===== config.mk =====
export PLATFORM = asap7
export DESIGN_NAME = mem_req_arbiter
export DESIGN_NICKNAME = d
export VERILOG_FILES = /design/src/rtl/mem_req_arbiter.sv
export SDC_FILE = /design/constraint.sdc
export NUM_CORES = 1
export LEC_CHECK = 0
export ABC_CLOCK_PERIOD_IN_PS = 530
export BUFFER_PORTS_ARGS = -buffer_cell BUFx3_ASAP7_75t_R
export CAP_MARGIN = 20
export CORE_ASPECT_RATIO = 0.9
export CORE_MARGIN = 2
export CORE_UTILIZATION = 50
export CORNER = TC
export DETAILED_ROUTE_END_ITERATION = 10
export PLACE_DENSITY_LB_ADDON = 0.05
export RECOVER_POWER = 50
export SETUP_SLACK_MARGIN = 20.0
export SLEW_MARGIN = 20
export SYNTH_ARGS = -nofsm -noshare
export SYNTH_HDL_FRONTEND = slang
export SYNTH_SLANG_ARGS = --single-unit
export TNS_END_PERCENT = 30

===== constraint.sdc =====
# times in ps, capacitances in fF
create_clock -name clk -period 530 [get_ports clk]
set_clock_uncertainty 5 [all_clocks]
set_input_delay 106 -clock clk [delete_from_list [all_inputs] [get_ports clk]]
set_output_delay 106 -clock clk [all_outputs]
set_load 0.5 [all_outputs]

===== src/rtl/mem_req_arbiter.sv =====
// Two-port memory request arbiter with a 16-entry tag table.
// Requests are granted round-robin and forwarded to memory with a tag that
// identifies the entry. Responses come back in any order and are routed to the
// original requester using that tag.
module mem_req_arbiter #(
    parameter int DATA_W = 32
) (
    input  logic              clk,
    input  logic              rst,

    input  logic              req_valid_0,
    input  logic [DATA_W-1:0] req_addr_0,
    input  logic [DATA_W-1:0] req_data_0,
    input  logic              req_rw_0,
    input  logic [3:0]        req_id_0,
    output logic              grant_0,

    input  logic              req_valid_1,
    input  logic [DATA_W-1:0] req_addr_1,
    input  logic [DATA_W-1:0] req_data_1,
    input  logic              req_rw_1,
    input  logic [3:0]        req_id_1,
    output logic              grant_1,

    output logic [DATA_W-1:0] addr_out_M,
    output logic [DATA_W-1:0] data_out_M,
    output logic              rw_out_M,
    output logic [3:0]        ldstID_out_M,
    output logic              valid_out_M,
    input  logic              stall_in_M,

    input  logic              ready_in_M,
    input  logic [3:0]        ldstID_in_M,
    input  logic [DATA_W-1:0] data_in_M,

    output logic              resp_valid_0,
    output logic [3:0]        resp_id_0,
    output logic [DATA_W-1:0] resp_data_0,
    output logic              resp_valid_1,
    output logic [3:0]        resp_id_1,
    output logic [DATA_W-1:0] resp_data_1,

    output logic              busy,
    output logic              full,
    output logic              err_spurious
);

    typedef enum logic {
        PORT_0 = 1'b0,
        PORT_1 = 1'b1
    } port_e;

    logic [15:0] in_use;
    logic [15:0] tag_port;
    logic [3:0]  tag_orig_id [16];
    logic [4:0]  count;
    port_e       rr_ptr;

    logic        grant_any;
    logic [3:0]  alloc_tag;
    logic        release_valid;
    logic        release_port;

    assign full      = (count == 5'd16);
    assign busy      = (count != 5'd0);
    assign grant_any = grant_0 | grant_1;

    // Pick at most one port: the preferred one when both ask, otherwise the only asker.
    always_comb begin
        grant_0 = 1'b0;
        grant_1 = 1'b0;
        if (!rst && !stall_in_M && !full) begin
            if (req_valid_0 && req_valid_1) begin
                if (rr_ptr == PORT_0) begin
                    grant_0 = 1'b1;
                end else begin
                    grant_1 = 1'b1;
                end
            end else if (req_valid_0) begin
                grant_0 = 1'b1;
            end else if (req_valid_1) begin
                grant_1 = 1'b1;
            end
        end
    end

    // Lowest free tag, from the registered table so a tag freed this cycle waits a cycle.
    always_comb begin
        logic found;
        alloc_tag = 4'd0;
        found     = 1'b0;
        for (int i = 0; i < 16; i++) begin
            if (!in_use[i] && !found) begin
                alloc_tag = 4'(i);
                found     = 1'b1;
            end
        end
    end

    // Decode the memory response against the tag table.
    always_comb begin
        release_valid = ready_in_M && in_use[ldstID_in_M];
        release_port  = tag_port[ldstID_in_M];
    end

    // Tag table: allocate on grant, free on a response for a live tag.
    always_ff @(posedge clk) begin
        if (rst) begin
            in_use   <= '0;
            tag_port <= '0;
            for (int i = 0; i < 16; i++) begin
                tag_orig_id[i] <= 4'd0;
            end
        end else begin
            if (release_valid) begin
                in_use[ldstID_in_M] <= 1'b0;
            end
            if (grant_any) begin
                in_use[alloc_tag]      <= 1'b1;
                tag_port[alloc_tag]    <= grant_1;
                tag_orig_id[alloc_tag] <= grant_1 ? req_id_1 : req_id_0;
            end
        end
    end

    // Outstanding count; a simultaneous grant and release cancel out.
    always_ff @(posedge clk) begin
        if (rst) begin
            count <= 5'd0;
        end else begin
            case ({grant_any, release_valid})
                2'b10:   count <= count + 5'd1;
                2'b01:   count <= count - 5'd1;
                default: count <= count;
            endcase
        end
    end

    // Move preference to the other port only once the preferred port was served.
    always_ff @(posedge clk) begin
        if (rst) begin
            rr_ptr <= PORT_0;
        end else if ((rr_ptr == PORT_0 && grant_0) || (rr_ptr == PORT_1 && grant_1)) begin
            rr_ptr <= (rr_ptr == PORT_0) ? PORT_1 : PORT_0;
        end
    end

    // Sticky flag for responses that name a tag nobody is waiting on.
    always_ff @(posedge clk) begin
        if (rst) begin
            err_spurious <= 1'b0;
        end else if (ready_in_M && !in_use[ldstID_in_M]) begin
            err_spurious <= 1'b1;
        end
    end

    // Register the granted request toward memory, tagged with its table entry.
    always_ff @(posedge clk) begin
        if (rst) begin
            valid_out_M  <= 1'b0;
            addr_out_M   <= '0;
            data_out_M   <= '0;
            rw_out_M     <= 1'b0;
            ldstID_out_M <= 4'd0;
        end else begin
            valid_out_M <= grant_any;
            if (grant_any) begin
                addr_out_M   <= grant_1 ? req_addr_1 : req_addr_0;
                data_out_M   <= grant_1 ? req_data_1 : req_data_0;
                rw_out_M     <= grant_1 ? req_rw_1   : req_rw_0;
                ldstID_out_M <= alloc_tag;
            end
        end
    end

    // Route a valid response to the recorded port; idle ports keep their last id/data.
    always_ff @(posedge clk) begin
        if (rst) begin
            resp_valid_0 <= 1'b0;
            resp_id_0    <= 4'd0;
            resp_data_0  <= '0;
            resp_valid_1 <= 1'b0;
            resp_id_1    <= 4'd0;
            resp_data_1  <= '0;
        end else begin
            resp_valid_0 <= release_valid && !release_port;
            resp_valid_1 <= release_valid && release_port;
            if (release_valid && !release_port) begin
                resp_id_0   <= tag_orig_id[ldstID_in_M];
                resp_data_0 <= data_in_M;
            end
            if (release_valid && release_port) begin
                resp_id_1   <= tag_orig_id[ldstID_in_M];
                resp_data_1 <= data_in_M;
            end
        end
    end

endmodule


Word level (Yosys, flattened, before mapping)
Memories as Yosys holds them, arrays and structs flattened.
Cells that the tools add are included.
W data, S select, Z words.
- bits in registers: 183
- RAM bits: 64
- output and inout bits: 149
- word-level logic and storage cells: 159
- memories: 1
- $add $sub $neg: 2
- $lt $le $gt $ge: 4
- equality and inequality tests: 3
- multiplexer cells: 64
- bitwise gates (word level): 5
- reductions and logical operators: 64
- memory list (name ; words ; bits a word ; read ports ; clocked after memory_dff ; write ports ; line ; source):
    tag_orig_id ; 16 ; 4 ; 1 ; 0 ; 16 ; 55 ; logic [3:0] tag_orig_id [16];
- operators by type and width (kind ; count):
    $mux W4 ; 17
    $mux W32 ; 2
    $mux W16 ; 3
    $mux W1 ; 36
    $logic_not A1 Y1 ; 34
    $logic_and A1 B1 Y1 ; 26
    $and A16 B16 Y16 ; 1
    $bwmux W16 ; 1
    $not A16 Y16 ; 1
    $or A16 B16 Y16 ; 1
    $lt A4 B5 Y1 const B ; 2
    $pmux W5 S2 ; 1
    $bmux W1 S4 ; 2
    $demux W1 S4 ; 2
    $ge A4 B1 Y1 const B ; 2
    $add A5 B1 Y5 const B ; 1
    $eq A5 B5 Y1 const B ; 1
    $reduce_bool A5 Y1 ; 1
    $sub A5 B1 Y5 const B ; 1
    $reduce_or A4 Y1 ; 1
    $eq A2 B1 Y1 const B ; 1
    $eq A2 B2 Y1 const B ; 1
    $reduce_bool A2 Y1 ; 1
    $logic_or A1 B1 Y1 ; 1
    2 further kinds ; 2

Longest topological paths before layout
Gate-level depths: netlist (run 1).
- word-level depth: 51
- depth in mapped cells: 15
- depth with buffers taken out: 11

Least setup slack after synthesis (run 1)
OpenSTA, ideal clock, no wires.
- path type: input port to flip-flop
- from: input port ldstID_in_M[1]
- to: register count[3]
- library setup time: 19.5 ps
- arrival: 502.9 ps
- required time: 505.5 ps
- setup slack: 2.6 ps
- stages on the path: 15
- path buffers: 4
- cell sequence: BUFx6f BUFx12f NAND2x1 OA211x2 OR4x1 AND5x1 BUFx3 BUFx2 AND2x2 FAx1 INVx1 FAx1 OR3x1 AND4x1 AO21x1
- longest elaborated chain between the ends: 5
- elaborated cells on any way between the ends: 7
- those cells by class: 2 x eq/ne; 3 x mux; 2 x reduce/logical
- RTL lines (element ; line ; source):
    from (decl) ; 33 ; input logic [3:0] ldstID_in_M,
    $bmux W1 S4 (*) ; 102 ; release_valid = ready_in_M && in_use[ldstID_in_M];
    $mux W1 (not written as such) (*) ; 102 ;
    $logic_and A1 B1 Y1 (*) ; 102 ;
    $eq A2 B1 Y1 or $eq A2 B2 Y1 (tied branches) ; 131 ; case ({grant_any, release_valid})
    $pmux W5 S2 or $reduce_bool A2 Y1 (tied branches) ; - ;
    to (signal assigned) ; 132 ; 2'b10: count <= count + 5'd1;
    to (signal assigned) ; 133 ; 2'b01: count <= count - 5'd1;
    to (signal assigned) ; 134 ; default: count <= count;
    to (decl) ; 56 ; logic [4:0] count;
Every way passes the cells marked *; elsewhere a longest branch is shown, timed or not. The select of a mux whose other input is x is not followed.
A chain may end at the register's enable or synchronous reset.

Final worst setup path (run 1)
- from: register count[3]
- to: output port grant_1
- longest elaborated chain between the ends: 4
- RTL lines (element ; line ; source):
    $eq A5 B5 Y1 ; 64 ; assign full = (count == 5'd16);
    $logic_not A1 Y1 ; 72 ; if (!rst && !stall_in_M && !full) begin
    $logic_and A1 B1 Y1 ; 72 ;
    $mux W1 ; 72 ;
    to (decl) ; 23 ; output logic grant_1,
Every way passes these cells.

==> implementation parameters, run 1 <==
Parameter                              Value

Die
  Standard cell core area    355 um2
  Full die area    527 um2
  Starting density of the core    50.6%
  Chip Height    22.0 um
  I/O pins    329
  Row cnt    66
  Die span in x    24.0 um

Clock tree
  Maximum number of buffers from clock root to sink    3
  Sink count of the clock tree    247
  Clock Root Buffer    BUFx4
  Total number of H-tree levels    1
  Clock transition at the register clock pins on the worst setup and hold paths after CTS    17 ps
  Cts bufs inserted    29
  Post-CTS Hold Buffers    0
  Clk Latency, worst-skew pair    102 ps
  Clock tree from TritonCTS    built

Synth
  Net count of the mapped netlist    1697
  Avg Inst Size Synth    0.119 um2
  Leading post-synthesis cells by cell area    DFFHQNx1 40%, AO21x1 12%, OA211x2 9.4%
  Most frequent cells after synthesis    290 x INVx1, 247 x DFFHQNx1, 240 x AO21x1
  Number of unique standard cell types used by synthesis    42
  Portion of the post-synthesis area used by sequential elements    40.1%
  Combined area of all synthesized cells    180 um2
  Largest area contributor in the synthesized netlist    DFFHQNx1
  Number of register bits inferred by synthesis    247
  Gate count after technology mapping    1515
  Ys flop type    DFFHQNx1
  Most repeated cell in the gate-level netlist after synthesis    INVx1
  Yosys warns    1
  Fraction of synthesized cell area taken by the top area cell type    40.1%
  Share of async-settable or async-resettable flops after synthesis    0%

Worst setup path
  Reg2Reg Depth    10
  Crit path largest cell delay    65 ps
  Critical-path cell with the highest stage delay    DFFHQNx1
  Worst endpoint data arrival time    379 ps
  Family with the most delay on the worst path    buffers and inverters
  Critical Path End Type    output port
  Start point of the critical path    count[3]$_SDFFE_PP0P_
  Worst r2r src    count[3]$_SDFFE_PP0P_
  Worst-path fanout max    21
  Cell-by-cell trace of the critical path    AND4x1, AOI211x1, NAND2x1, AO21x2, INVx3, BUFx6f, BUFx3
  Crit path buf inv count    3
  Count of cell instances traversed by the critical path    7
  Worst Path Class, Setup    flip-flop to output port
  Required time at the worst-slack endpoint    419 ps
  Startpoint type of the worst setup path    flip-flop

GRT
  Via count of the first global-routing pass    12700
  Congestion Overflow GR    0
  First-pass GRT wire length    6.99 mm
  Largest net degree at the start of global routing    131
  Global-route usage over all layers    10.1%

Detailed routing
  Wire length per cell after detailed routing    2.39 um
  Total wirelength of the detailed-routed design    4.64 mm
  WL M2    1.78 mm
  Routed vias/inst    7.17
  Count of nets left with antenna violations after detail routing    0
  First drt pass iteration count    4
  M4 Routed Length    607 um
  Initial DRC Count    438
  Routed vias    13900
  WL M3    1.90 mm
  Final routed DRC violation total    0

Place
  Placed Instance Area    205 um2
  Gp weighted congestion    0.580
  Number of buffer cells added on primary ports    328
  Final HPWL DP    3.46 mm
  Pre-CTS setup slack    10.6 ps

Timing
  RSZ-0062 raised after global routing    false
  Max-slew violations    0
  Final worst path period share    92.5%
  Highest clock rate    2040 MHz
  WHS    30.2 ps
  Final setup fails    0
  Total negative slack    0 ps
  Number of hold violations in the final report    0
  Min cycle time layout    490 ps
  Measured slew at the worst slew-check pin    282 ps
  Relative slew slack    12.0%
  Final Worst Setup Slack    39.9 ps

Final layout
  Final standard cell area without fillers    211 um2
  Total number of nets in the final design    1968
  Area Growth Syn to Fin    17.4%
  Filler cell count    2107
  Reg area    72.0 um2
  Share of final-layout standard cells stronger than drive strength 1    37.8%
  Area of combinational cells with multiple inputs    85.5 um2
  # diodes    0

Hold path
  Hold Path Stages    2
  Hold Path Class    primary input to flip-flop
  Worst hold start    data_in_M[26]

Pwr
  Combinational cell fraction of total power    17.3%
  Areal power density over the cells    6090 mW/mm2
  Reported leakage power    206 nW
  Internal power    0.972 mW
  Net switching power    0.313 mW
  Seq pwr share    47.6%
  Worst IR Drop VDD    2.15 mV
  Part of the power in the clock network    35.0%
  Total power    1.29 mW
  Fraction of power spent switching nets    24.3%

Status
  Run status    finished, final reports clean

Run
  Number of max-cap violations    0
==> worst paths after layout <==
| check | slack (ps) | endpoint |
|---|---|---|
| setup reg to reg | 45 | data_out_M[0]$_SDFFE_PP0P_ |
| hold reg to reg | 58 | tag_port[0]$_SDFFE_PP0P_ |
| hold / removal | 30 | resp_data_1[26]$_SDFFE_PP0P_ |
| setup / recovery | 40 | grant_1 |
==> kinds of logic (layout without fill, tap and decap cells) <==
kind of cell             after synthesis  in the layout  synth area share (%)
buffers and inverters                405            696                  12.4
AND/OR/NAND/NOR                      374            374                  19.4
AO/OA/AOI/OAI                        485            485                  27.6
XOR/XNOR                               2              2                 0.179
flip-flops                           247            247                  40.1
adder cells (fa/ha/maj)                2              2                 0.227
==> cell usage in the layout (no fill, tap or decap), drive strengths merged, types with 4 or more instances in the layout <==
| cell type | netlist | routed |
|---|---|---|
| BUF | 111 | 402 |
| AND4 | 8 | 8 |
| NOR3 | 16 | 16 |
| OR5 | 5 | 5 |
| NAND2 | 102 | 102 |
| OR3 | 95 | 95 |
| AND3 | 18 | 18 |
| OA21 | 30 | 30 |
| OR4 | 11 | 11 |
| OA211 | 145 | 145 |
| AND5 | 4 | 4 |
| AO221 | 7 | 7 |
| AND2 | 83 | 83 |
| INV | 294 | 294 |
| DFFHQN | 247 | 247 |
| OR2 | 6 | 6 |
| AO32 | 7 | 7 |
| AO21 | 242 | 242 |
| NOR2 | 25 | 25 |
| AOI21 | 12 | 12 |
| OAI21 | 35 | 35 |
==> flip-flops by register name, indices dropped and copies added (netlist names) <==
register      flops
tag_orig_id      64
addr_out_M       32
data_out_M       32
resp_data_0      32
resp_data_1      32
in_use           16
tag_port         16
count             5
ldstID_out_M      4
resp_id_0         4
resp_id_1         4
err_spurious      1
resp_valid_0      1
resp_valid_1      1
rr_ptr            1
rw_out_M          1
valid_out_M       1
==> repair_timing <==
action                     CTS  global route
pin swaps                    1             0
setup endpoints to repair    1             1
gates resized for setup      2             1
setup buffers                1             2
==> power by group through the flow <==
stage               combinational [mW]  clock, mW  sequential (mW)
global placement                 0.231          0            0.630
CTS                              0.233      0.455            0.613
finish                           0.223      0.450            0.612
global route                     0.236      0.474            0.613
detailed placement               0.232          0            0.630
floorplan                        0.152          0            0.628
==> worst reg2reg max path, stage by stage (launching register included) <==
cell and delay [ps]:
DFFHQNx1 65, AND4x1 44, AOI211x1 33, BUFx2 31
BUFx2 22, OAI21x1 14, INVx1 41, BUFx2 112
OR3x1 80, INVx1 10, AO21x1 15
==> layout make-up <==
cell class | count | share of cell area [%]
multi-input combinational | 863 | 40.5
sequential | 247 | 34.1
timing repair buffer | 351 | 13.9
inverter | 294 | 6.13
clock buffer | 51 | 3.52
tap | 132 | 1.82
==> routing by layer <==
| metal | up-vias | track usage, % | share of wire [%] |
|---|---|---|---|
| M4 | 265 | 5.08 | 13 |
| M1 | 5560 | - | - |
| M5 | 0 | 4.10 | 7.4 |
| M2 | 7186 | 23.0 | 38 |
| M7 | - | 0 | 0 |
| M3 | 893 | 17.8 | 41 |
| M6 | 0 | 0 | 0 |
==> metrics by stage <==
stage | std cells | util, %
after CTS | 1934 | 59.9
after global placement | 1882 | 57.7
final | 1938 | 59.4
after detailed placement | 1882 | 57.7
after global routing | 1938 | 59.4
after floorplan | 1515 | -
Power figures use the tool's default switching activity.
==> inputs of run 2 (changes only) <==
Settings changed: ABC_CLOCK_PERIOD_IN_PS 530 to 460, CORE_UTILIZATION 50 to 55.
Clock period 530 ps to 460 ps, I/O delays scaled along.
==> implementation parameters, run 2 (same netlist as run 1, synthesis figures left out) <==
Parameter                              Value

Place
  Final HPWL DP    3.57 mm
  Placed Instance Area    206 um2
  Number of buffer cells added on primary ports    328
  Gp weighted congestion    0.571
  Cell total after placement    1888

Die
  I/O pins    329
  Chip Height    21.1 um
  Full die area    487 um2
  Row cnt    62
  Die span in x    23.1 um
  Standard cell core area    317 um2
  Starting density of the core    56.6%

Detailed routing
  Final routed DRC violation total    0
  First drt pass iteration count    4
  Wire length per cell after detailed routing    2.40 um
  Initial DRC Count    408
  Total wirelength of the detailed-routed design    4.68 mm
  Routed vias/inst    7.33
  Count of nets left with antenna violations after detail routing    0
  Routed vias    14300

Final layout
  Share of final-layout standard cells stronger than drive strength 1    38.3%
  Finished Layout Cells    1946
  # diodes    0
  Area Growth Syn to Fin    17.9%
  Final standard cell area without fillers    212 um2
  Filler cell count    1862
  Max reg flops    64
  Total number of nets in the final design    1983
  Most common library cell in the layout ignoring fill and taps    INVx1
  Most frequent cells in the layout    289 x INVx1, 247 x DFFHQNx1, 241 x AO21x1, 204 x BUFx3, 161 x BUFx2
  Register name with the most flops    tag_orig_id

Clock tree
  Post-CTS Hold Buffers    0
  Clock Root Buffer    BUFx4
  Total number of H-tree levels    1
  Cts bufs inserted    29
  Clock transition at the register clock pins on the worst setup and hold paths after CTS    16 ps
  Maximum number of buffers from clock root to sink    3
  Sink count of the clock tree    247
  Clock tree from TritonCTS    built
  Clk Latency, worst-skew pair    101 ps

GRT
  First-pass GRT wire length    7.09 mm
  Congestion Overflow GR    0
  Global-route usage over all layers    11.1%
  Via count of the first global-routing pass    12900
  Largest net degree at the start of global routing    132

Run
  Number of max-cap violations    0

Worst setup path
  Count of cell instances traversed by the critical path    9
  Startpoint type of the worst setup path    flip-flop
  Required time at the worst-slack endpoint    538 ps
  Cell repeated most along the worst path    AO21x1
  Crit path buf inv count    3
  Reg2Reg Depth    9
  Family with the most delay on the worst path    buffers and inverters
  Cell-by-cell trace of the critical path    AND4x1, AOI211x1, BUFx4, NAND2x1, AO21x2, BUFx2, BUFx3, AO21x1, AO21x1
  Worst endpoint data arrival time    513 ps
  Worst Path Class, Setup    flip-flop to flip-flop
  Crit path largest cell delay    73 ps
  Critical-path cell with the highest stage delay    BUFx3
  Worst-path fanout max    70
  Critical Path End Type    flip-flop

Hold path
  Hold Path Stages    3
  Hold Path Class    primary input to flip-flop

Pwr
  Areal power density over the cells    6970 mW/mm2
  Worst IR Drop VDD    2.55 mV
  Reported leakage power    208 nW
  Total power    1.48 mW

Timing
  Max-slew violations    0
  Measured slew at the worst slew-check pin    226 ps
  Min cycle time layout    434 ps
  Number of hold violations in the final report    0
  WHS    18.5 ps
  RSZ-0062 raised after global routing    false
  Final worst path period share    94.4%
  Relative slew slack    29.3%
  Final setup fails    0
  Highest clock rate    2300 MHz

Status
  Run status    finished, final reports clean
run 2: power breakdown:
| part | internal (mW) | leakage (nW) | switching (mW) | total (mW) |
|---|---|---|---|---|
| Combinational | 0.141 | 143 | 0.123 | 0.263 |
| Sequential | 0.688 | 54.7 | 0.0176 | 0.705 |
| Clock | 0.286 | 9.43 | 0.222 | 0.508 |
run 2: per-stage QoR:
| stage | util, % | setup WS [ps] | setup TNS, ps |
|---|---|---|---|
| after CTS | 67.5 | 26.5 | 0 |
| after detailed placement | 65.1 | -2.35 | -2.35 |
| after global placement | 65.1 | 2.06 | 0 |
| after global routing | 66.7 | 11.9 | 0 |
| final | 66.7 | 25.7 | 0 |
| after floorplan | - | -28.2 | -39.4 |
run 2: metal layers:
layer	part of all wire [%]	vias up	routed length [um]	GRT usage, %
M1	-	5591	-	-
M2	36	7358	1670	24.7
M3	43	1038	2020	20.3
M4	14	281	639	4.82
M5	7.5	2	349	4.89
M6	0	0	0	0
M7	0	-	0	0
run 2: repair_timing:
| item | 4_1_cts | 5_1_grt |
|---|---|---|
| setup buffers | 5 | 1 |
| gates resized for setup | 0 | 2 |
| pin swaps | 3 | 1 |
| setup endpoints to repair | 2 | 1 |
run 2: final timing paths:
path	from	endpoint	slack (ps)
worst max-delay path	count[1]$_SDFFE_PP0P_	addr_out_M[10]$_SDFFE_PP0P_	26
worst min-delay path	req_id_0[3]	tag_orig_id[12][3]$_SDFFCE_PN0P_	18
worst max register to register	count[1]$_SDFFE_PP0P_	addr_out_M[10]$_SDFFE_PP0P_	26
worst min register to register	tag_orig_id[12][3]$_SDFFCE_PN0P_	tag_orig_id[12][3]$_SDFFCE_PN0P_	59
run 2: worst register-to-register path: cells and delay by family (launching register included):
kind                   cells  stage delay, ps
buffers and inverters      3             142
AO/OA/AOI/OAI              4             156
AND/OR/NAND/NOR            2              57
flip-flops                 1              58
run 2: cell type report:
type	instances	area, um2	share of cell area, %
Multi-Input combinational cell	863	85.5	40.4
Inverter	294	13.0	6.13
Sequential cell	247	72.0	34.0
Tap cell	124	3.62	1.71
Clock buffer	52	7.32	3.46
Timing Repair Buffer	366	30.4	14.3
